$ cat config.mk
export PLATFORM = asap7
export DESIGN_NAME = uart_tx_engine_flat
export DESIGN_NICKNAME = d
export VERILOG_FILES = /design/src/rtl/uart_tx_engine_if.sv /design/src/rtl/uart_tx_engine.sv /design/src/flat_wrapper.sv
export SDC_FILE = /design/constraint.sdc
export NUM_CORES = 1
export LEC_CHECK = 0
export ABC_AREA = 1
export BUFFER_PORTS_ARGS = -buffer_cell BUFx2_ASAP7_75t_R
export CAP_MARGIN = 15
export CORE_MARGIN = 3
export CORE_UTILIZATION = 55
export CORNER = TC
export DETAILED_ROUTE_END_ITERATION = 12
export PLACE_DENSITY = 0.77
export SKIP_CTS_REPAIR_TIMING = 1
export SYNTH_ARGS = -nofsm -noshare
export SYNTH_HDL_FRONTEND = slang
export SYNTH_SLANG_ARGS = --single-unit
$ cat constraint.sdc
# times in ps, capacitances in fF
create_clock -name CLK -period 510 [get_ports CLK]
set_clock_uncertainty 20 [all_clocks]
set_input_delay 102 -clock CLK [delete_from_list [all_inputs] [get_ports CLK]]
set_output_delay 102 -clock CLK [all_outputs]
set_load 2 [all_outputs]
$ cat src/rtl/uart_tx_engine_if.sv
// ---------------------------------------------------------------------------
// uart_tx_engine_if
// Handshake and line bundle between the transmit holding register (master)
// and the UART transmit engine (slave).
//   START  : transmit request (valid), master -> engine
//   DATA   : frame payload, sampled when START && READY
//   BREAK  : level abort request
//   READY  : engine idle, START may be accepted
//   BUSY   : frame in progress (always !READY)
//   DONE   : one-cycle pulse when the last stop bit completes
//   TXD    : serial line, idles high
//   STATE  : engine state code for debug/status
// ---------------------------------------------------------------------------
interface uart_tx_engine_if #(
    parameter int DATA_BITS = 8
);
    logic                 START;
    logic [DATA_BITS-1:0] DATA;
    logic                 BREAK;
    logic                 READY;
    logic                 BUSY;
    logic                 DONE;
    logic                 TXD;
    logic [2:0]           STATE;

    modport master (
        output START, DATA, BREAK,
        input  READY, BUSY, DONE, TXD, STATE
    );

    modport slave (
        input  START, DATA, BREAK,
        output READY, BUSY, DONE, TXD, STATE
    );
endinterface

$ cat src/rtl/uart_tx_engine.sv
// ---------------------------------------------------------------------------
// uart_tx_engine
// Bit-level UART transmit frame sequencer: start bit, DATA_BITS data bits
// LSB first, optional parity bit, STOP_BITS stop bits. Every bit lasts one
// period of the external baud tick BCLK.
//   CLK    : system clock
//   RESET  : asynchronous, active-low reset
//   BCLK   : one-CLK-wide baud tick, once per bit period
//   tx     : slave side of uart_tx_engine_if (START/DATA/BREAK in,
//            READY/BUSY/DONE/TXD/STATE out, all outputs registered)
// ---------------------------------------------------------------------------
module uart_tx_engine #(
    parameter int DATA_BITS  = 8,
    parameter int PARITY_EN  = 0,
    parameter int PARITY_ODD = 0,
    parameter int STOP_BITS  = 1
) (
    input  logic             CLK,
    input  logic             RESET,
    input  logic             BCLK,
    uart_tx_engine_if.slave  tx
);

    typedef enum logic [2:0] {
        ST_IDLE = 3'd0,
        ST_SYNC = 3'd1,
        ST_STRT = 3'd2,
        ST_DATA = 3'd3,
        ST_PAR  = 3'd4,
        ST_STOP = 3'd5
    } state_t;

    localparam logic [3:0] LAST_BIT   = 4'(DATA_BITS - 1);
    localparam logic [1:0] LAST_STOP  = 2'(STOP_BITS - 1);
    localparam logic       PAR_SENSE  = (PARITY_ODD != 0) ? 1'b1 : 1'b0;
    localparam logic       PAR_ENABLE = (PARITY_EN != 0) ? 1'b1 : 1'b0;

    state_t               state_r;
    logic [DATA_BITS-1:0] shift_r;
    logic [3:0]           bit_cnt_r;
    logic [1:0]           stop_cnt_r;
    logic                 parity_r;
    logic                 txd_r;
    logic                 ready_r;
    logic                 busy_r;
    logic                 done_r;

    // Fold one transmitted data bit into the running parity accumulator.
    function automatic logic par_step(input logic acc, input logic data_bit);
        return acc ^ data_bit;
    endfunction

    // Line value of the parity bit for a given accumulator.
    function automatic logic par_line(input logic acc);
        return acc ^ PAR_SENSE;
    endfunction

    // Frame sequencer: state, shift register, counters and registered outputs.
    always_ff @(posedge CLK or negedge RESET) begin
        if (!RESET) begin
            state_r    <= ST_IDLE;
            shift_r    <= '0;
            bit_cnt_r  <= 4'd0;
            stop_cnt_r <= 2'd0;
            parity_r   <= 1'b0;
            txd_r      <= 1'b1;
            ready_r    <= 1'b1;
            busy_r     <= 1'b0;
            done_r     <= 1'b0;
        end else begin
            done_r <= 1'b0;
            if (tx.BREAK && (state_r != ST_IDLE)) begin
                // Abort wins over any baud tick; no DONE for a broken frame.
                state_r    <= ST_IDLE;
                bit_cnt_r  <= 4'd0;
                stop_cnt_r <= 2'd0;
                txd_r      <= 1'b1;
                ready_r    <= 1'b1;
                busy_r     <= 1'b0;
            end else begin
                case (state_r)
                    ST_IDLE: begin
                        txd_r   <= 1'b1;
                        ready_r <= 1'b1;
                        busy_r  <= 1'b0;
                        // BCLK is deliberately ignored here: a tick coinciding
                        // with acceptance is not consumed, SYNC waits for the
                        // next one so the start bit is a full period.
                        if (tx.START && !tx.BREAK) begin
                            state_r    <= ST_SYNC;
                            shift_r    <= tx.DATA;
                            bit_cnt_r  <= 4'd0;
                            stop_cnt_r <= 2'd0;
                            parity_r   <= 1'b0;
                            ready_r    <= 1'b0;
                            busy_r     <= 1'b1;
                        end else begin
                            state_r <= ST_IDLE;
                        end
                    end
                    ST_SYNC: begin
                        if (BCLK) begin
                            state_r <= ST_STRT;
                            txd_r   <= 1'b0;
                        end else begin
                            txd_r <= 1'b1;
                        end
                    end
                    ST_STRT: begin
                        if (BCLK) begin
                            state_r   <= ST_DATA;
                            bit_cnt_r <= 4'd0;
                            txd_r     <= shift_r[0];
                        end else begin
                            txd_r <= 1'b0;
                        end
                    end
                    ST_DATA: begin
                        if (BCLK) begin
                            shift_r   <= {1'b0, shift_r[DATA_BITS-1:1]};
                            parity_r  <= par_step(parity_r, shift_r[0]);
                            bit_cnt_r <= bit_cnt_r + 4'd1;
                            if (bit_cnt_r == LAST_BIT) begin
                                if (PAR_ENABLE) begin
                                    state_r <= ST_PAR;
                                    // Parity must include the bit leaving now.
                                    txd_r   <= par_line(par_step(parity_r, shift_r[0]));
                                end else begin
                                    state_r    <= ST_STOP;
                                    stop_cnt_r <= 2'd0;
                                    txd_r      <= 1'b1;
                                end
                            end else begin
                                // Next data bit is the one about to become bit 0.
                                txd_r <= shift_r[1];
                            end
                        end else begin
                            txd_r <= shift_r[0];
                        end
                    end
                    ST_PAR: begin
                        if (BCLK) begin
                            state_r    <= ST_STOP;
                            stop_cnt_r <= 2'd0;
                            txd_r      <= 1'b1;
                        end else begin
                            txd_r <= par_line(parity_r);
                        end
                    end
                    ST_STOP: begin
                        txd_r <= 1'b1;
                        if (BCLK) begin
                            if (stop_cnt_r == LAST_STOP) begin
                                state_r    <= ST_IDLE;
                                stop_cnt_r <= 2'd0;
                                ready_r    <= 1'b1;
                                busy_r     <= 1'b0;
                                done_r     <= 1'b1;
                            end else begin
                                stop_cnt_r <= stop_cnt_r + 2'd1;
                            end
                        end else begin
                            stop_cnt_r <= stop_cnt_r;
                        end
                    end
                    default: begin
                        // Codes 6 and 7 are unreachable; recover to a safe idle line.
                        state_r    <= ST_IDLE;
                        bit_cnt_r  <= 4'd0;
                        stop_cnt_r <= 2'd0;
                        txd_r      <= 1'b1;
                        ready_r    <= 1'b1;
                        busy_r     <= 1'b0;
                    end
                endcase
            end
        end
    end

    assign tx.TXD   = txd_r;
    assign tx.READY = ready_r;
    assign tx.BUSY  = busy_r;
    assign tx.DONE  = done_r;
    assign tx.STATE = state_r;

endmodule

$ cat src/flat_wrapper.sv
// flat-port wrapper written by rule: the top's interface ports become plain ports
module uart_tx_engine_flat 
#(
    parameter int DATA_BITS  = 8,
    parameter int PARITY_EN  = 0,
    parameter int PARITY_ODD = 0,
    parameter int STOP_BITS  = 1
)
  (CLK, RESET, BCLK, tx_START, tx_DATA, tx_BREAK, tx_READY, tx_BUSY, tx_DONE, tx_TXD, tx_STATE);
  uart_tx_engine_if #(.DATA_BITS(DATA_BITS)) tx_i ();
  input  logic CLK;
  input  logic RESET;
  input  logic BCLK;
  input wire logic [$bits(tx_i.START)-1:0] tx_START;
  input wire logic [$bits(tx_i.DATA)-1:0] tx_DATA;
  input wire logic [$bits(tx_i.BREAK)-1:0] tx_BREAK;
  output wire logic [$bits(tx_i.READY)-1:0] tx_READY;
  output wire logic [$bits(tx_i.BUSY)-1:0] tx_BUSY;
  output wire logic [$bits(tx_i.DONE)-1:0] tx_DONE;
  output wire logic [$bits(tx_i.TXD)-1:0] tx_TXD;
  output wire logic [$bits(tx_i.STATE)-1:0] tx_STATE;
  assign tx_i.START = tx_START;
  assign tx_i.DATA = tx_DATA;
  assign tx_i.BREAK = tx_BREAK;
  assign tx_READY = tx_i.READY;
  assign tx_BUSY = tx_i.BUSY;
  assign tx_DONE = tx_i.DONE;
  assign tx_TXD = tx_i.TXD;
  assign tx_STATE = tx_i.STATE;
  uart_tx_engine #(.DATA_BITS(DATA_BITS), .PARITY_EN(PARITY_EN), .PARITY_ODD(PARITY_ODD), .STOP_BITS(STOP_BITS)) u_core (.CLK(CLK), .RESET(RESET), .BCLK(BCLK), .tx(tx_i));
endmodule
==> results of run 1 <==
## sequential cells by signal, indices dropped and copies added, names as in the netlist
signal             cells
u_core.shift_r         8
u_core.tx.STATE        3
u_core.tx.BUSY         1
u_core.bit_cnt_r       4
u_core.tx.DONE         1
u_core.stop_cnt_r      2
u_core.tx.TXD          1
u_core.tx.READY        1
u_core.parity_r        1
## metal layers
metal  up-vias  share of wire  global-route usage
M1         642              -                   -
M2         843           0.39             0.08124
M3          89           0.45             0.06076
M4          20           0.10             0.01152
M5           0          0.049             0.01221
M6           0              0                   0
M7           -              0                   0
## synth_stat cells (all sizes together), types with 4 or more instances
| master | n |
|---|---|
| AND2 | 9 |
| AND3 | 5 |
| AO21 | 14 |
| AOI21 | 12 |
| BUF | 4 |
| DFFASRHQN | 22 |
| INV | 29 |
| NAND2 | 20 |
| NAND3 | 7 |
| NOR2 | 28 |
| NOR3 | 6 |
| OA21 | 7 |
| OAI21 | 11 |
## logic make-up (layout without fill, tap and decap cells)
logic type	count (synthesis)	after routing	share of synthesized area
flops	22	22	0.3507
other cells	1	22	0.001839
simple gates	79	79	0.3476
buf+inv	33	52	0.07787
xor+xnor	3	3	0.02023
compound gates	45	45	0.2017
## worst min-delay path by stage
stage | start | to | slack, ps | depth (start not counted)
5_1_grt | RESET | u_core.parity_r | 40 | 1
3_3_place_gp | u_core.tx.BUSY | u_core.tx.BUSY | 46 | 3
6_report | RESET | u_core.parity_r | 38 | 1
2_1_floorplan | u_core.shift_r[7] | u_core.shift_r[7] | 48 | 2
3_5_place_dp | u_core.tx.BUSY | u_core.tx.BUSY | 46 | 3
4_1_cts | RESET | u_core.tx.DONE | 41 | 1
## cell type report
type / instances / area share
timing repair buffer: 19 / 0.05053
multi-input combinational: 127 / 0.4941
tap: 46 / 0.04894
clock buffer: 4 / 0.01436
tie: 22 / 0.03511
inverter: 29 / 0.05266
sequential: 22 / 0.3043
## critical path, delay by kind of cell, from the launching register on
kind                   cells  cell delay, ps
buffers and inverters      1              28
AO/OA/AOI/OAI              2              66
AND/OR/NAND/NOR            2             121
flip-flops                 1             111
## report_power, final
group | internal, uW | switching (uW)
Combinational | 60.3 | 94.6
Clock | 12.7 | 16.1
Sequential | 66.1 | 17.9
## cells in the final DEF (no fill, tap or decap)
cell type / count
NOR3x1: 5
NAND2x1: 17
AND4x1: 1
NOR2x2: 1
NOR3x2: 1
OR3x1: 1
XOR2x2: 2
INVx4: 1
DFFASRHQNx1: 22
OR4x1: 2
AO21x2: 2
BUFx8: 1
BUFx2: 22
NOR2x1: 27
OAI21x1: 11
AND2x2: 9
NAND2x2: 3
INVx1: 23
INVx2: 4
OA21x2: 7
INVx6: 1
TIEHIx1: 22
XNOR2x2: 1
AND3x1: 5
AO21x1: 12
AOI21x1: 12
AO22x2: 1
NAND3x1: 7
## through the flow
stage,hold WS (ps),worst slack [ps],util
4_1_cts,40.50,143.9,0.6755
5_1_grt,40.24,126.7,0.6755
6_report,37.53,145.2,0.6755
3_5_place_dp,45.80,147.2,0.6658
2_1_floorplan,48.39,199.8,-
3_3_place_gp,45.60,154.3,0.6658
==> summary.md, run 1 <==
| Metric | Value |
|---|---|
| CP Launch Point | `u_core.tx.STATE[1]` |
| Detail Placement HPWL | `352.1 um` |
| Min-Delay Path Class | `input port to async pin` |
| Mapped cell area | `23.78 um2` |
| Status | `finished clean` |
| Synth warn | `1` |
| Setup TNS | `0 ps` |
| Worst EP arrival | `378 ps` |
| First-pass GRT wire length | `around 730 um` |
| M4 wire len | `43 um` |
| CTS root buffer | `BUFx2` |
| Worst-Margin Slew | `112.1 ps` |
| DRC violations left | `0` |
| CP max-delay cell | `DFFASRHQNx1` |
| Wire length on M3 | `between 150 and 200 um` |
| RR Startpoint | `u_core.tx.STATE[1]` |
| Final instance area | `about 27 um2` |
| Die width | `12.58 um` |
| Sequential share of the synthesized area | `0.3507` |
| Gr usage total | `0.03408` |
| Num CTS Buffers | `3` |
| P&R area growth vs syn | `15.27%` |
| Largest net degree at the start of global routing | `23` |
| Vias | `1594` |
| Max_cap viols | `0` |
| N_diodes | `0` |
| Area of the die | `158.1 um2` |
| Clock buffer depth | `2` |
| I/O Buffers | `19` |
| Placed insts | `265` |
| Cell depth of the worst flop-to-flop path | `5` |
| Synth unique cells | `29` |
| Total chip power | `~270 uW` |
| Top_reg_cell synth | `DFFASRHQNx1` |
| CP endpoint | `u_core.shift_r[2]` |
| Worst EP required | `~520 ps` |
| Final GP Congestion | `around 0.48` |
| Fillers | `228` |
| Asr flop ratio synth | `1.000` |
| CTS tree | `built` |
| Leading area contributor after synthesis | `DFFASRHQNx1` |
| Routed M2 length | `~170 um` |
| Die height | `~13 um` |
| Slew margin rel. | `0.6497` |
| Initial Util | `0.5861` |
| Worst VDD drop | `2.828 mV` |
| Worst reg2reg setup slack | `145 ps` |
| Top cell type's share of synthesized area | `0.3507` |
| Clock Sinks | `22` |
| DRT Pass-1 Iters | `2` |
| Multi-input combinational cell area | `13.54 um2` |
| CP Class | `flip-flop to flip-flop` |
| Max Clock Freq | `2741 MHz` |
| P_leak | `between 0.015 and 0.02 uW` |
| First DRT Iteration DRCs | `31` |
| Number of global-route vias before repair | `between 1500 and 2000` |
| Vias per std cell | `just under 6` |
| Clock Latency Late Sink | `50 ps` |
| Max incr delay on CP | `111 ps` |
| Number of hold violations in the final report | `0` |
| Final Cycle Share | `0.7153` |
| Top cells by area, synth | `DFFASRHQNx1, NOR2x1, NAND2x1` |
| Finished Layout Cells | `between 200 and 300` |
| Startpoint class of the critical path | `flip-flop` |
| Maximum fanout along the worst path | `19` |
| Worst-path cell chain | `NOR3x2 > NAND2x2 > OA21x2 > INVx2 > AOI21x1` |
| RSZ-0062 raised after global routing | `no` |
| Share of cells above drive strength 1 | `0.2511` |
| Worst Setup End Kind | `flip-flop` |
| Core area | `40.58 um2` |
| Reg2reg end | `u_core.shift_r[2]` |
| Routed Antenna Nets | `0` |
| Cells after Synth | `183` |
| Mean Syn Cell Area | `0.1299 um2` |
| Wirelength, routed | `426 um` |
| Setup-failing EPs final | `0` |
| # IOs | `20` |
| Seq cells post-synth | `22` |
| WL/cell | `1.584 um` |
| Register area | `around 8.3 um2` |
| Pins Over Slew Limit | `0` |
| Min cycle time layout | `364.8 ps` |
| Worst-path clk slew | `41 ps` |
| Rows | `23` |
| Total gr overflow | `0` |
| Htree depth | `1` |
| Post-Place Cell Area | `27.02 um2` |
| Power per standard cell area | `just under 10000 nW/um2` |
| Final #Nets | `237` |
Power figures use the tool's default switching activity.
==> inputs of run 2 (changes only) <==
- ABC_AREA: 1 -> 0
- CORE_UTILIZATION: 55 -> 52
- clock period: 510 -> 310 ps (I/O delays scaled with it)
==> run 2 against run 1 <==
  * Critical path depth did not move
  * Count of clock-buffer cells in the layout down 1
  * Die area shrank 4.4%
  * Total power up 44%
  * Clock power grew 36%
  * Global-route usage is essentially flat
  * Sequential cell count unchanged
  * Non-clock buffer count grew 12
  * Final cell count shrank 9.3%
  * Routed wire length fell by 0.23%
  * Synthesized area shrank 13%
  * Design area down 9.9%
  * Critical endpoint is now u_core.tx.STATE[0]
==> summary.md, run 2 <==
| Metric | Value |
|---|---|
| CTS root buffer | `BUFx2 (unchanged)` |
| Max Clock Freq | `3423 MHz (was 2741 MHz)` |
| Min-Delay Path Class | `input port to flip-flop (was input port to async pin)` |
| Finished Layout Cells | `244 (was 269)` |
| Share of cells above drive strength 1 | `0.3250 (was 0.2511)` |
| First DRT Iteration DRCs | `18 (was 31)` |
| Top_reg_cell synth | `DFFASRHQNx1 (unchanged)` |
| Gr usage total | `0.03430 (was 0.03408)` |
| Clock Sinks | `22 (unchanged)` |
| Worst Setup End Kind | `flip-flop (unchanged)` |
| # IOs | `20 (unchanged)` |
| Min cycle time layout | `292.2 ps (was 364.8 ps)` |
| Vias per std cell | `6.627 (was 5.926)` |
| Total gr overflow | `0 (unchanged)` |
| DRT Pass-1 Iters | `3 (was 2)` |
| CP Class | `flip-flop to flip-flop (unchanged)` |
| Asr flop ratio synth | `1.000 (unchanged)` |
| Most frequent cells after synthesis | `DFFASRHQNx1, AO21x1, INVx1 (was NOR2x1, INVx1, DFFASRHQNx1)` |
| Clock Latency Late Sink | `49 ps (was 50 ps)` |
| Startpoint class of the critical path | `flip-flop (unchanged)` |
| Routed M2 length | `136 um (was 168 um)` |
| Pins Over Slew Limit | `0 (unchanged)` |
| Power per standard cell area | `15630 nW/um2 (was 9769 nW/um2)` |
| Max reg flops | `8 (unchanged)` |
| Wire length on M3 | `206 um (was 193 um)` |
| DRC violations left | `0 (unchanged)` |
| P_leak | `0.01814 uW (was 0.01836 uW)` |
| Status | `finished clean (unchanged)` |
| Routed Antenna Nets | `0 (unchanged)` |
| Cells after Synth | `153 (was 183)` |
| Synth unique cells | `30 (was 29)` |
| CTS tree | `built (unchanged)` |
| Reg with most FFs | `u_core.shift_r (unchanged)` |
| Placed insts | `236 (was 265)` |
| Worst EP arrival | `307 ps (was 378 ps)` |
| Area of the die | `151.2 um2 (was 158.1 um2)` |
| Most numerous cell in the Yosys netlist | `DFFASRHQNx1 (was NOR2x1)` |
| Clock buffer depth | `2 (unchanged)` |
| WL/cell | `1.742 um (was 1.584 um)` |
| Seq cells post-synth | `22 (unchanged)` |
| Rows | `22 (was 23)` |
| Final GP Congestion | `0.4985 (was 0.4844)` |
| Max_cap viols | `0 (unchanged)` |
| I/O Buffers | `19 (unchanged)` |
| Commonest cells after routing, fill and taps aside | `BUFx2, DFFASRHQNx1, TIEHIx1 (was NOR2x1, INVx1, BUFx2, DFFASRHQNx1, TIEHIx1)` |
| Detail Placement HPWL | `338.1 um (was 352.1 um)` |
| Wirelength, routed | `425 um (was 426 um)` |
| Final #Nets | `214 (was 237)` |
| Initial Util | `0.5541 (was 0.5861)` |
| Mapped cell area | `20.62 um2 (was 23.78 um2)` |
| Worst-path cell chain | `INVx1 > OR3x1 > AOI211x1 > OR5x1 > OAI21x1 (was NOR3x2 > NAND2x2 > OA21x2 > INVx2 > AOI21x1)` |
| Core area | `37.21 um2 (was 40.58 um2)` |
| Leading area contributor after synthesis | `DFFASRHQNx1 (unchanged)` |
| Commonest non-fill, non-tap cell in the layout | `BUFx2 (was NOR2x1)` |
| Die width | `12.30 um (was 12.58 um)` |
| Vias | `1617 (was 1594)` |
| M4 wire len | `57 um (was 43 um)` |
| Num CTS Buffers | `3 (unchanged)` |
| Mean Syn Cell Area | `0.1347 um2 (was 0.1299 um2)` |
| Total chip power | `386.0 uW (was 267.8 uW)` |
| Number of global-route vias before repair | `1447 (was 1512)` |
| RSZ-0062 raised after global routing | `no (unchanged)` |
| P&R area growth vs syn | `19.80% (was 15.27%)` |
| First-pass GRT wire length | `690 um (was 730 um)` |
| Setup TNS | `0 ps (unchanged)` |
| CP max-delay cell | `DFFASRHQNx1 (unchanged)` |
| Worst VDD drop | `4.190 mV (was 2.828 mV)` |
| WP buf/inv | `1 (unchanged)` |
| Synth warn | `1 (unchanged)` |
| Number of hold violations in the final report | `0 (unchanged)` |
| Final Cycle Share | `0.9425 (was 0.7153)` |
| Max incr delay on CP | `70 ps (was 111 ps)` |
| CP top delay family | `simple AND/OR/NAND/NOR gates (unchanged)` |
| Largest net degree at the start of global routing | `23 (unchanged)` |
| Top cells by area, synth | `DFFASRHQNx1, AO21x1, NAND2x1 (was DFFASRHQNx1, NOR2x1, NAND2x1)` |
| Maximum fanout along the worst path | `6 (was 19)` |
| Worst EP required | `325 ps (was 523 ps)` |
| Sequential share of the synthesized area | `0.4045 (was 0.3507)` |
| Worst-Margin Slew | `98.10 ps (was 112.1 ps)` |
| Top cell type's share of synthesized area | `0.4045 (was 0.3507)` |
| Setup-failing EPs final | `0 (unchanged)` |
| Die height | `12.30 um (was 12.58 um)` |
| N_diodes | `0 (unchanged)` |
| Worst-path clk slew | `41 ps (about the same)` |
| Slew margin rel. | `0.6935 (was 0.6497)` |
| Htree depth | `1 (unchanged)` |
[run 2: cell types whose count changed after synthesis, moves of 7 or more]
| cell | before | now |
|---|---|---|
| NOR2x1 | 27 | 4 |
| OAI21x1 | 11 | 2 |
| INVx1 | 23 | 15 |
| OA211x2 | 0 | 8 |
| NAND3x1 | 7 | 0 |
[run 2: cells by family (layout without fill, tap and decap cells)]
| family | count (synthesis) | count (layout) | synth area share |
|---|---|---|---|
| AND/OR/NAND/NOR | 54 | 54 | 0.2496 |
| AO/OA/AOI/OAI | 46 | 46 | 0.2362 |
| buffers and inverters | 27 | 53 | 0.08416 |
| flip-flops | 22 | 22 | 0.4045 |
| XOR/XNOR | 3 | 3 | 0.02334 |
| other | 1 | 22 | 0.002122 |
[run 2: worst reg2reg max path, delay by kind of cell (launching register included)]
family / cells / stage delay [ps]
buffers and inverters: 1 / 28
AOI/OAI and AO/OA: 2 / 64
DFF: 1 / 70
and+or+nand+nor: 2 / 97
[run 2: final timing paths]
kind | startpoint | slack (ps) | end | depth (start not counted)
worst max-delay path | u_core.tx.STATE[2] | 18 | u_core.tx.STATE[0] | 5
worst min-delay path | tx_DATA[7] | 7 | u_core.shift_r[7] | 2
worst max register to register | u_core.tx.STATE[2] | 18 | u_core.tx.STATE[0] | 5
worst min register to register | u_core.shift_r[3] | 35 | u_core.shift_r[3] | 1
max in group asynchronous | RESET | 202 | u_core.tx.READY | 2
min in group asynchronous | RESET | 11 | u_core.tx.DONE | 2
[run 2: metal layers]
layer / GRT usage / share of wire / vias up
M7: 0 / 0 / -
M6: 0 / 0 / 0
M5: 0.01425 / 0.056 / 0
M4: 0.01718 / 0.13 / 15
M3: 0.06696 / 0.48 / 122
M2: 0.06889 / 0.32 / 871
M1: - / - / 609
[run 2: per-stage QoR]
stage / setup slack (ps) / instance area [um2] / hold slack, ps / util
3_5_place_dp: 3.816 / 24.01 / 37.71 / 0.6454
5_1_grt: 10.64 / 24.70 / 3.749 / 0.6638
6_report: 17.84 / 24.70 / 6.775 / 0.6638
3_3_place_gp: 7.644 / 24.01 / 36.51 / 0.6454
2_1_floorplan: 29.57 / 21.53 / 15.33 / -
4_1_cts: 0.5183 / 24.30 / -0.3784 / 0.6532
[run 2: layout make-up]
type | count | area, um2
Fill cell | 196 | 12.51
Multi-Input combinational cell | 103 | 10.50
Sequential cell | 22 | 8.340
Timing Repair Buffer | 31 | 2.479
Tap cell | 44 | 1.283
Tie cell | 22 | 0.9623
Inverter | 18 | 0.8456
Clock buffer | 3 | 0.2187
Clock inverter | 1 | 0.07290
[run 2: report_power, final]
part	internal [uW]	total (uW)	switching [uW]
clock	11.4	39.0	27.5
sequential	111	132	21.1
combinational	109	215	106
total	231	386	155
